$ cat src/rtl/dmem_arbiter.sv
// Round-robin arbiter sharing a single-port data memory between port 0 (CPU) and port 1 (debug/DMA).
// Optional macro DMEM_ARB_WRPROT_EN blocks port-1 writes at or above PROT_BASE and flags them on p1_err.
module dmem_arbiter #(
  parameter int                 ADDR_W    = 8,
  parameter int                 DATA_W    = 8,
  parameter logic [ADDR_W-1:0]  PROT_BASE = 8'hF0
) (
  input  logic              clk,
  input  logic              rst,
  input  logic              p0_req,
  input  logic              p0_we,
  input  logic [ADDR_W-1:0] p0_addr,
  input  logic [DATA_W-1:0] p0_wdata,
  output logic              p0_done,
  output logic [DATA_W-1:0] p0_rdata,
  input  logic              p1_req,
  input  logic              p1_we,
  input  logic [ADDR_W-1:0] p1_addr,
  input  logic [DATA_W-1:0] p1_wdata,
  output logic              p1_done,
  output logic [DATA_W-1:0] p1_rdata,
  output logic              p1_err,
  output logic [ADDR_W-1:0] mem_address,
  output logic [DATA_W-1:0] mem_write_data,
  output logic              mem_write,
  output logic              mem_read,
  input  logic [DATA_W-1:0] mem_read_data,
  output logic              busy
);

  typedef enum logic [1:0] {
    S_IDLE   = 2'd0,
    S_ACCESS = 2'd1,
    S_RESP   = 2'd2
  } state_t;

  state_t              state_q, state_d;
  logic                rr_q, rr_d;
  logic                gnt_q, gnt_d;
  logic                we_q, we_d;
  logic [ADDR_W-1:0]   addr_q, addr_d;
  logic [DATA_W-1:0]   wdata_q, wdata_d;
  logic [DATA_W-1:0]   p0_rdata_q, p0_rdata_d;
  logic [DATA_W-1:0]   p1_rdata_q, p1_rdata_d;
  logic                winner;
  logic                wr_block;

`ifdef DMEM_ARB_WRPROT_EN
  assign wr_block = gnt_q & we_q & (addr_q >= PROT_BASE);
`else
  assign wr_block = 1'b0;
`endif

  // With both ports requesting the rr pointer decides; otherwise whoever asks wins.
  assign winner = (p0_req & p1_req) ? rr_q : p1_req;

  always_comb begin
    state_d    = state_q;
    rr_d       = rr_q;
    gnt_d      = gnt_q;
    we_d       = we_q;
    addr_d     = addr_q;
    wdata_d    = wdata_q;
    p0_rdata_d = p0_rdata_q;
    p1_rdata_d = p1_rdata_q;
    case (state_q)
      S_IDLE: begin
        if (p0_req | p1_req) begin
          gnt_d   = winner;
          we_d    = winner ? p1_we    : p0_we;
          addr_d  = winner ? p1_addr  : p0_addr;
          wdata_d = winner ? p1_wdata : p0_wdata;
          state_d = S_ACCESS;
        end
      end
      S_ACCESS: begin
        if (!we_q) begin
          if (gnt_q) p1_rdata_d = mem_read_data;
          else       p0_rdata_d = mem_read_data;
        end
        state_d = S_RESP;
      end
      S_RESP: begin
        rr_d    = ~gnt_q;
        state_d = S_IDLE;
      end
      default: state_d = S_IDLE;
    endcase
  end

  always_ff @(posedge clk) begin
    if (rst) begin
      state_q    <= S_IDLE;
      rr_q       <= 1'b0;
      gnt_q      <= 1'b0;
      we_q       <= 1'b0;
      addr_q     <= '0;
      wdata_q    <= '0;
      p0_rdata_q <= '0;
      p1_rdata_q <= '0;
    end else begin
      state_q    <= state_d;
      rr_q       <= rr_d;
      gnt_q      <= gnt_d;
      we_q       <= we_d;
      addr_q     <= addr_d;
      wdata_q    <= wdata_d;
      p0_rdata_q <= p0_rdata_d;
      p1_rdata_q <= p1_rdata_d;
    end
  end

  // Memory strobes are gated by rst directly so a reset edge never commits a write.
  always_comb begin
    mem_address    = '0;
    mem_write_data = '0;
    mem_write      = 1'b0;
    mem_read       = 1'b0;
    if (state_q == S_ACCESS) begin
      mem_address    = addr_q;
      mem_write_data = wdata_q;
      mem_write      = we_q & ~rst & ~wr_block;
      mem_read       = ~we_q & ~rst;
    end
  end

  assign p0_done  = (state_q == S_RESP) & ~gnt_q;
  assign p1_done  = (state_q == S_RESP) & gnt_q;
  assign p1_err   = (state_q == S_RESP) & wr_block;
  assign p0_rdata = p0_rdata_q;
  assign p1_rdata = p1_rdata_q;
  assign busy     = (state_q != S_IDLE);

endmodule

$ cat config.mk
export PLATFORM = asap7
export DESIGN_NAME = dmem_arbiter
export DESIGN_NICKNAME = d
export VERILOG_FILES = /design/src/rtl/dmem_arbiter.sv
export SDC_FILE = /design/constraint.sdc
export NUM_CORES = 1
export LEC_CHECK = 0
export BUFFER_PORTS_ARGS = -buffer_cell BUFx2_ASAP7_75t_R
export CAP_MARGIN = 0
export CORE_MARGIN = 1.2
export CORE_UTILIZATION = 30
export CORNER = TC
export CTS_CLUSTER_DIAMETER = 40
export DETAILED_ROUTE_END_ITERATION = 10
export PLACE_DENSITY = 0.66
export SLEW_MARGIN = 20
export SYNTH_ARGS = -nofsm -noshare
export SYNTH_HDL_FRONTEND = slang
export SYNTH_SLANG_ARGS = --single-unit
$ cat constraint.sdc
# times in ps, capacitances in fF
create_clock -name clk -period 240 [get_ports clk]
set_input_delay 36 -clock clk [delete_from_list [all_inputs] [get_ports clk]]
set_output_delay 36 -clock clk [all_outputs]
set_load 1 [all_outputs]
==> flow_metrics.env, run 1 <==
export IMPL_ys_seq_area_frac=0.352
export IMPL_cts_buffers=5
export IMPL_grt_pass1_vias=2453
export IMPL_rsz0062_at_grt="true"
export IMPL_violations="negative setup slack"
export IMPL_final_cell_mix="BUFx2, DFFHQNx1, BUFx3"
export IMPL_p_leak_nw=37.3
export IMPL_fin_nets=378
export IMPL_start_util=0.314
export IMPL_cts_clk_slew_worst_paths_ps=38
export IMPL_period_needed_ps=265
export IMPL_rrSetupSlack_ps=-11
export IMPL_synth_simple_area_share=0.194
export IMPL_synth_xor_area_share=0
export IMPL_vias_per_cell=6.23
export IMPL_place_port_buffers=82
export IMPL_cts_tree="built"
export IMPL_gr_total_overflow=0
export IMPL_syn_area_um2=30.7
export IMPL_crit_path_start_kind="flop"
export IMPL_slew_viol_final=0
export IMPL_worstPathRequired_ps=204
export IMPL_finalPower_uw=520
export IMPL_synth_comb_area_leader="compound AO/OA/AOI/OAI gates"
export IMPL_fin_skew_ps=4.90
export IMPL_drive_above_1_share=0.529
export IMPL_timing_rr_start="state_q[1]"
export IMPL_num_vias=2525
export IMPL_synth_fa_ha_area_frac=0
export IMPL_place_hpwl_um=544
export IMPL_final_min_period_over_clock_period=1.10
export IMPL_synth_avg_cell_area_um2=0.133
export IMPL_yosys_warnings=1
export IMPL_die_x_um=12.5
export IMPL_slowest_delay_ps=84
export IMPL_synth_cell_types=25
export IMPL_cp_data_arrival_time_ps=229
export IMPL_layout_commonest_cell="BUFx2"
export IMPL_worstHoldPathCells=3
export IMPL_die_area_um2=156
export IMPL_final_hold_violation_count=0
export IMPL_setup_viol=38
export IMPL_worstPathMaxFanout=5
export IMPL_critical_path_slowest_cell="DFFHQNx2"
export IMPL_root_buffer="BUFx2"
export IMPL_synth_seq_cells=37
export IMPL_slew_headroom=0.708
export IMPL_dieHeight_um=12.5
export IMPL_wl_per_cell_um=1.85
export IMPL_gp_congestion=0.515
export IMPL_vdd_drop_max_v=0.00362
export IMPL_critPathMostFrequentCell="BUFx6f"
export IMPL_drtIter0Drc=39
export IMPL_power_density_nw_per_um2=12300
export IMPL_crit_chain="BUFx6f -> AND3x4 -> AND2x4 -> BUFx6f"
export IMPL_endpoint_kind="primary output"
export IMPL_boundaryPins=84
export IMPL_grt_max_degree=25
export IMPL_hold_ws_ps=14.2
export IMPL_antenna_left=0
export IMPL_synth_cells=230
export IMPL_synth_compound_area_frac=0.328
export IMPL_cp_startpoint="state_q[1]"
export IMPL_max_freq_mhz=3770
export IMPL_worstReg2RegEnd="addr_q[2]"
export IMPL_grt_first_pass_wirelength_um=1140
export IMPL_clkLatencyLatePin_ps=54
export IMPL_htreeDepth=2
export IMPL_grt_use_total=0.0569
export IMPL_cp_depth=4
export IMPL_status="finished, violations left"
export IMPL_fp_row_count=36
export IMPL_syn2layout_area_growth_pct=37.8
export IMPL_hold_path_class="input port to flop"
export IMPL_worst_slack_ps=-25.1
export IMPL_synth_nets=276
export IMPL_drv_cap=0
export IMPL_cts_sinks=37
export IMPL_drt_first_pass_iters=4
export IMPL_crit_type="flop to primary output"
export IMPL_reg2reg_depth=4
export IMPL_worst_pin_slew_ps=93.4
export IMPL_cp_buffers_inverters=2
export IMPL_antenna_cells=0
export IMPL_coreArea_um2=97.6
export IMPL_crit_family="flip-flops"
export IMPL_endpoint="mem_write"
export IMPL_clock_path_buffers=2
export IMPL_drc_errors=0
export IMPL_routed_wl_um=751
## area by class of cell
cell class | instances | area, µm²
fillers | 491 | 55.4
multi-input cells | 135 | 16.7
well taps | 72 | 2.10
repair buffers | 120 | 9.90
inverters | 32 | 1.52
tie cells | 1 | 0.0437
clock buffers | 8 | 1.21
flip-flops and latches | 37 | 10.8
## per-layer routing
| metal | vias up | wire length (µm) | share of wire | global-route usage |
|---|---|---|---|---|
| M2 | 1305 | 281 | 0.37 | 0.125 |
| M1 | 1013 | - | - | - |
| M6 | 0 | 0 | 0 | 0 |
| M3 | 173 | 321 | 0.43 | 0.102 |
| M5 | 0 | 40 | 0.053 | 0.0198 |
| M4 | 34 | 108 | 0.14 | 0.0340 |
| M7 | - | 0 | 0 | 0 |
## where the power goes
| part | internal [mW] | switching, mW | total [mW] | leakage (nW) |
|---|---|---|---|---|
| Combinational | 0.0688 | 0.0708 | 0.140 | 27.2 |
| Sequential | 0.206 | 0.0132 | 0.219 | 8.36 |
| Clock | 0.0972 | 0.0647 | 0.162 | 1.67 |
## cells in the mapped netlist
cell / number / area share
NOR2x1: 15 / 0.043
OR4x1: 1 / 0.0033
NOR3x1: 1 / 0.0052
INVx5: 1 / 0.0033
INVx2: 1 / 0.0019
OAI21x1: 18 / 0.068
AND4x1: 1 / 0.0033
INVx1: 30 / 0.043
BUFx6f: 4 / 0.019
AOI211x1: 8 / 0.046
BUFx12f: 1 / 0.0086
OA21x2: 22 / 0.073
BUFx3: 2 / 0.0057
NAND2x1: 18 / 0.051
AND2x2: 4 / 0.011
AND3x1: 4 / 0.011
OR5x1: 8 / 0.030
AOI221x1: 15 / 0.10
DFFHQNx1: 37 / 0.35
AO21x1: 1 / 0.0029
AND5x1: 8 / 0.030
OA211x2: 10 / 0.038
NAND2x2: 1 / 0.0048
BUFx2: 18 / 0.043
TIELOx1: 1 / 0.0014
## stage by stage
stage	TNS [ps]	worst slack, ps	area [µm²]	cells	util
after floorplan	0	18.5	30.7	230	-
after global placement	0	17.6	37.6	372	0.385
after detailed placement	0	13.2	37.6	372	0.385
after CTS	-465	-28.8	41.3	399	0.423
after global routing	-792	-31.7	42.2	405	0.433
final	-538	-25.1	42.2	405	0.433
## logic make-up (layout without fill, tap and decap cells)
| group | Yosys count | after routing |
|---|---|---|
| compound gates | 74 | 74 |
| flops | 37 | 37 |
| other cells | 1 | 1 |
| simple gates | 61 | 61 |
| buf+inv | 57 | 160 |
## worst register-to-register path: stages (launching register included)
cell      delay [ps]
DFFHQNx2          84
BUFx3             29
OA211x2           65
OA21x2            43
AOI221x1          15
## what timing repair did
action / in CTS / in global routing
pin swaps: 0 / 3
resized for setup: 34 / 11
endpoints found under the hold margin: 15 / 0
endpoints found under the setup margin: 21 / 25
setup buffers: 4 / 5
cloned: 0 / 1
hold buffers: 15 / 0
## flip-flops by register name, indices dropped and copies added (netlist names)
register  count
addr_q        8
gnt_q         1
p0_rdata      8
p1_rdata      8
rr_q          1
state_q       2
wdata_q       8
we_q          1
## worst min-delay path by stage
stage / from / end / slack (ps)
after global placement: p0_rdata[7] / p0_rdata[7] / 59
after detailed placement: p0_rdata[6] / p0_rdata[6] / 59
final: p0_addr[6] / addr_q[6] / 14
after floorplan: p0_addr[7] / addr_q[7] / 43
after CTS: p0_addr[6] / addr_q[6] / 12
after global routing: p0_addr[6] / addr_q[6] / 10
(Power assumes the default switching activity.)
==> run 2, diff against run 1 <==
--- a/config.mk
+++ b/config.mk
@@ -5,6 +5,7 @@
 export SDC_FILE = /design/constraint.sdc
 export NUM_CORES = 1
 export LEC_CHECK = 0
+export ABC_AREA = 1
 export BUFFER_PORTS_ARGS = -buffer_cell BUFx2_ASAP7_75t_R
 export CAP_MARGIN = 0
 export CORE_MARGIN = 1.2
@@ -12,7 +13,8 @@
 export CORNER = TC
 export CTS_CLUSTER_DIAMETER = 40
 export DETAILED_ROUTE_END_ITERATION = 10
-export PLACE_DENSITY = 0.66
+export GPL_ROUTABILITY_DRIVEN = 0
+export PLACE_DENSITY = 0.65
 export SLEW_MARGIN = 20
 export SYNTH_ARGS = -nofsm -noshare
 export SYNTH_HDL_FRONTEND = slang
==> flow_metrics.env, run 2 <==
export IMPL_rsz0062_at_grt="true"
export IMPL_worst_pin_slew_ps=109
export IMPL_wl_per_cell_um=1.68
export IMPL_worstPathRequired_ps=204
export IMPL_drive_above_1_share=0.340
export IMPL_synth_cell_types=23
export IMPL_ys_top_cells_by_area="DFFHQNx1, OAI21x1, AOI21x1"
export IMPL_htreeDepth=2
export IMPL_stdcell_area_um2=45.3
export IMPL_antenna_left=0
export IMPL_place_hpwl_um=614
export IMPL_register_area_um2=10.8
export IMPL_endpoint_kind="primary output"
export IMPL_final_hold_violation_count=0
export IMPL_violations="negative setup slack"
export IMPL_slew_viol_final=0
export IMPL_synth_ff_type="DFFHQNx1"
export IMPL_coreArea_um2=114
export IMPL_final_min_period_over_clock_period=1.06
export IMPL_p_leak_nw=37.5
export IMPL_synth_avg_cell_area_um2=0.124
export IMPL_syn_area_um2=35.4
export IMPL_period_needed_ps=256
export IMPL_drt_first_pass_iters=4
export IMPL_hold_ws_ps=1.14
export IMPL_syn2layout_area_growth_pct=28.1
export IMPL_hold_path_class="input port to flop"
export IMPL_status="finished, violations left"
export IMPL_tns_ps=-182
export IMPL_multiInputGateArea_um2=19.7
export IMPL_vdd_drop_max_v=0.00500
export IMPL_layout_commonest_cell="BUFx2"
export IMPL_cp_buffers_inverters=3
export IMPL_drtIter0Drc=40
export IMPL_die_area_um2=176
export IMPL_grt_first_pass_wirelength_um=1220
export IMPL_power_density_nw_per_um2=11000
export IMPL_drc_errors=0
export IMPL_place_port_buffers=82
export IMPL_dpl_cell_count=438
export IMPL_wl_m2_um=303
export IMPL_final_cell_mix="BUFx2, INVx1, DFFHQNx1"
export IMPL_grt_max_degree=19
export IMPL_fp_row_count=39
export IMPL_top_layer="M5"
export IMPL_clock_path_buffers=2
export IMPL_yosys_warnings=1
export IMPL_crit_type="flop to primary output"
export IMPL_grt_pass1_vias=2571
export IMPL_setup_viol=20
export IMPL_synth_nets=331
export IMPL_crit_family="flip-flops"
export IMPL_crit_chain="BUFx6f -> OR3x1 -> INVx1 -> BUFx3"
export IMPL_synth_common_cells="INVx1, DFFHQNx1, OAI21x1"
export IMPL_synth_seq_cells=37
export IMPL_cts_buffers=5
export IMPL_start_util=0.311
export IMPL_fin_skew_ps=3.80
export IMPL_ys_seq_area_frac=0.305
export IMPL_routed_wl_um=766
export IMPL_n_fill_cell=598
export IMPL_dr_wl_m3_um=368
export IMPL_synthArstFlopShare=0
export IMPL_final_cell_count_no_fill=457
export IMPL_vias_per_cell=5.79
export IMPL_slowest_delay_ps=73
export IMPL_antenna_cells=0
export IMPL_synth_cells=285
export IMPL_cts_sinks=37
export IMPL_grt_use_total=0.0529
export IMPL_die_x_um=13.3
export IMPL_crit_path_start_kind="flop"
export IMPL_critical_path_slowest_cell="DFFHQNx1"
export IMPL_num_vias=2647
export IMPL_max_freq_mhz=3910
export IMPL_yosysTopAreaCell="DFFHQNx1"
export IMPL_boundaryPins=84
export IMPL_fin_nets=424
export IMPL_root_buffer="BUFx4"
export IMPL_wl_m4_um=68
export IMPL_dieHeight_um=13.3
export IMPL_clkLatencyLatePin_ps=56
export IMPL_worst_slack_ps=-15.6
export IMPL_worstPathMaxFanout=5
export IMPL_drv_cap=0
export IMPL_dpl_cell_area_um2=42.9
export IMPL_yosysMostFrequentCell="INVx1"
export IMPL_cts_clk_slew_worst_paths_ps=24
export IMPL_cts_tree="built"
export IMPL_cp_data_arrival_time_ps=220
export IMPL_gr_total_overflow=0
export IMPL_slew_headroom=0.661
export IMPL_yosys_area_top_type_share=0.305
==> run 2: changes by cell type after synthesis, moves of 8 or more <==
cell	before	now
AOI211x1	8	18
AOI221x1	15	0
NAND3x1	0	16
AOI21x1	0	33
OAI21x1	18	34
AND3x1	4	20
AND5x1	8	0
OA21x2	22	0
OR5x1	8	0
OA211x2	10	0
BUFx2	18	10
INVx1	30	53
==> run 2: layout make-up <==
cell class,count,area share
well taps,78,0.0502
clock buffers,8,0.0209
flip-flops and latches,37,0.238
repair buffers,110,0.199
tie cells,1,0.000965
inverters,57,0.0572
multi-input cells,166,0.433
==> run 2: routing by layer <==
metal	global-route usage	up-vias
M6	0	0
M7	0	-
M3	0.102	135
M2	0.116	1377
M1	-	1098
M4	0.0230	37
M5	0.0174	0
==> run 2: worst min-delay path: stages <==
cell     delay (ps)
BUFx2            16
NAND2x1          12
AOI21x1          10
==> run 2: timing repair <==
item,CTS,global route
hold endpoints to repair,0,1
hold buffers,0,1
setup endpoints to repair,19,20
gates resized for setup,16,13
gates cloned,2,1
pin swaps,3,1
setup buffers,5,2
==> run 2: final timing paths <==
path | startpoint | end | slack, ps | cells after the start
max | state_q[1] | p1_done | -16 | 4
min reg2reg | p0_rdata[7] | p0_rdata[7] | 64 | 3
min | p0_wdata[0] | wdata_q[0] | 1 | 3
max reg2reg | state_q[1] | p1_rdata[2] | 9 | 7
==> run 2: kinds of logic (layout without fill, tap and decap cells) <==
logic type	after synthesis	count (layout)	share of synthesized area
simple gates	80	80	0.241
compound gates	86	86	0.312
buf+inv	81	175	0.140
flops	37	37	0.305
other cells	1	1	0.00124
==> run 2: metrics by stage <==
step / worst slack (ps) / util / power, mW
floorplan: 26.2 / - / 0.335
global placement: 30.3 / 0.377 / 0.364
detailed placement: 27.5 / 0.377 / 0.365
CTS: -16.9 / 0.393 / 0.497
global route: -24.1 / 0.399 / 0.516
finish: -15.6 / 0.399 / 0.498
==> run 2: where the power goes <==
part	switching, mW	internal (mW)	total, mW
clock	0.0619	0.0702	0.132
combinational	0.0955	0.0622	0.158
sequential	0.00577	0.203	0.208
total	0.163	0.335	0.498
==> run 3, diff against run 2 <==
--- a/config.mk
+++ b/config.mk
@@ -7,14 +7,16 @@
 export LEC_CHECK = 0
 export ABC_AREA = 1
 export BUFFER_PORTS_ARGS = -buffer_cell BUFx2_ASAP7_75t_R
-export CAP_MARGIN = 0
+export CAP_MARGIN = 20
 export CORE_MARGIN = 1.2
 export CORE_UTILIZATION = 30
 export CORNER = TC
 export CTS_CLUSTER_DIAMETER = 40
 export DETAILED_ROUTE_END_ITERATION = 10
 export GPL_ROUTABILITY_DRIVEN = 0
+export MAX_ROUTING_LAYER = M5
 export PLACE_DENSITY = 0.65
+export SETUP_SLACK_MARGIN = 10.0
 export SLEW_MARGIN = 20
 export SYNTH_ARGS = -nofsm -noshare
 export SYNTH_HDL_FRONTEND = slang
==> flow_metrics.env, run 3 (synthesis gave the netlist of run 2 again) <==
export IMPL_layout_commonest_cell="BUFx2"
export IMPL_clock_path_buffers=2
export IMPL_clkLatencyLatePin_ps=55
export IMPL_antenna_cells=0
export IMPL_cts_sinks=37
export IMPL_cts_buffers=5
export IMPL_status="finished, violations left"
export IMPL_endpoint_kind="primary output"
export IMPL_hold_path_class="input port to flop"
export IMPL_grt_first_pass_wirelength_um=1210
export IMPL_drive_above_1_share=0.340
export IMPL_htreeDepth=2
export IMPL_slew_viol_final=0
export IMPL_die_area_um2=176
export IMPL_grt_pass1_vias=2538
export IMPL_drtIter0Drc=13
export IMPL_routed_wl_um=737
export IMPL_final_util=0.399
export IMPL_grt_use_total=0.0683
export IMPL_dpl_cell_area_um2=42.9
export IMPL_max_freq_mhz=3990
export IMPL_place_port_buffers=82
export IMPL_start_util=0.311
export IMPL_period_needed_ps=250
export IMPL_place_hpwl_um=610
export IMPL_rsz0062_at_grt="true"
export IMPL_boundaryPins=84
export IMPL_n_fill_cell=584
export IMPL_cp_data_arrival_time_ps=214
export IMPL_register_area_um2=10.8
export IMPL_vdd_drop_max_v=0.00418
export IMPL_coreArea_um2=114
export IMPL_fin_nets=425
export IMPL_cts_clk_slew_worst_paths_ps=22
export IMPL_cts_tree="built"
export IMPL_final_cell_count_no_fill=457
export IMPL_fp_row_count=39
export IMPL_fin_skew_ps=2.78
export IMPL_crit_chain="BUFx6f -> BUFx6f -> AND3x1 -> BUFx3"
export IMPL_final_min_period_over_clock_period=1.04
export IMPL_finalPower_uw=474
export IMPL_power_density_nw_per_um2=10400
export IMPL_crit_path_start_kind="flop"
export IMPL_critical_path_slowest_cell="DFFHQNx1"
export IMPL_worst_pin_slew_ps=108
export IMPL_vias_per_cell=5.63
export IMPL_grt_max_degree=19
export IMPL_setup_viol=19
export IMPL_rrSetupSlack_ps=18
export IMPL_gr_total_overflow=0
export IMPL_pre_cts_slack_ps=26.7
export IMPL_worst_slack_ps=-10.4
export IMPL_slew_headroom=0.663
export IMPL_die_x_um=13.3
export IMPL_dpl_cell_count=438
export IMPL_root_buffer="BUFx4"
export IMPL_drc_errors=0
export IMPL_worstPathRequired_ps=204
export IMPL_antenna_left=0
export IMPL_critPathMostFrequentCell="BUFx6f"
export IMPL_syn2layout_area_growth_pct=28.3
export IMPL_multiInputGateArea_um2=19.7
export IMPL_final_hold_violation_count=0
export IMPL_worstPathMaxFanout=6
export IMPL_crit_type="flop to primary output"
export IMPL_drv_cap=0
export IMPL_stdcell_area_um2=45.4
export IMPL_violations="negative setup slack"
export IMPL_wl_per_cell_um=1.61
export IMPL_p_leak_nw=38.0
export IMPL_num_vias=2572
export IMPL_dieHeight_um=13.3
export IMPL_drt_first_pass_iters=2
export IMPL_slowest_delay_ps=67
export IMPL_final_cell_mix="BUFx2, INVx1, BUFx3"
-- run 3: worst paths after layout --
kind	start	end	depth (start not counted)
worst min register to register	p0_rdata[2]	p0_rdata[2]	3
worst min-delay path	p0_wdata[4]	wdata_q[4]	3
worst max-delay path	state_q[1]	mem_write_data[3]	4
worst max register to register	state_q[1]	addr_q[6]	7
-- run 3: cell type report --
type | count | area share
tap | 78 | 0.0501
tie | 1 | 0.000963
sequential | 37 | 0.238
inverter | 57 | 0.0578
clock buffer | 7 | 0.0154
timing repair buffer | 111 | 0.205
multi-input combinational | 166 | 0.433
-- run 3: layer usage --
layer	up-vias	part of all wire	wire [µm]	global-route usage
M7	-	0	0	-
M6	0	0	0	-
M5	0	0.046	34	0.0197
M4	39	0.079	58	0.0203
M3	123	0.46	341	0.0990
M2	1311	0.41	302	0.118
M1	1099	-	-	-
-- run 3: what timing repair did --
action / CTS / global route
hold buffers: 0 / 1
pin swaps: 3 / 3
gates resized for setup: 29 / 4
endpoints found under the hold margin: 0 / 1
endpoints found under the setup margin: 20 / 20
setup buffers: 7 / 4
-- run 3: critical path: cells and delay by family, from the launching register on --
kind                   cells  cell delay [ps]
flip-flops                 1               67
buffers and inverters      3               65
AND/OR/NAND/NOR            1               26
-- run 3: power by group --
| part | internal (mW) | total (mW) | switching (mW) |
|---|---|---|---|
| combinational | 0.0635 | 0.159 | 0.0957 |
| clock | 0.0495 | 0.106 | 0.0568 |
| sequential | 0.203 | 0.208 | 0.00560 |
-- run 3: through the flow --
stage | hold slack [ps] | setup TNS (ps)
floorplan | 45.1 | 0
global placement | 63.1 | 0
detailed placement | 64.0 | 0
CTS | 1.53 | -177
global route | 0.108 | -312
finish | 2.93 | -148
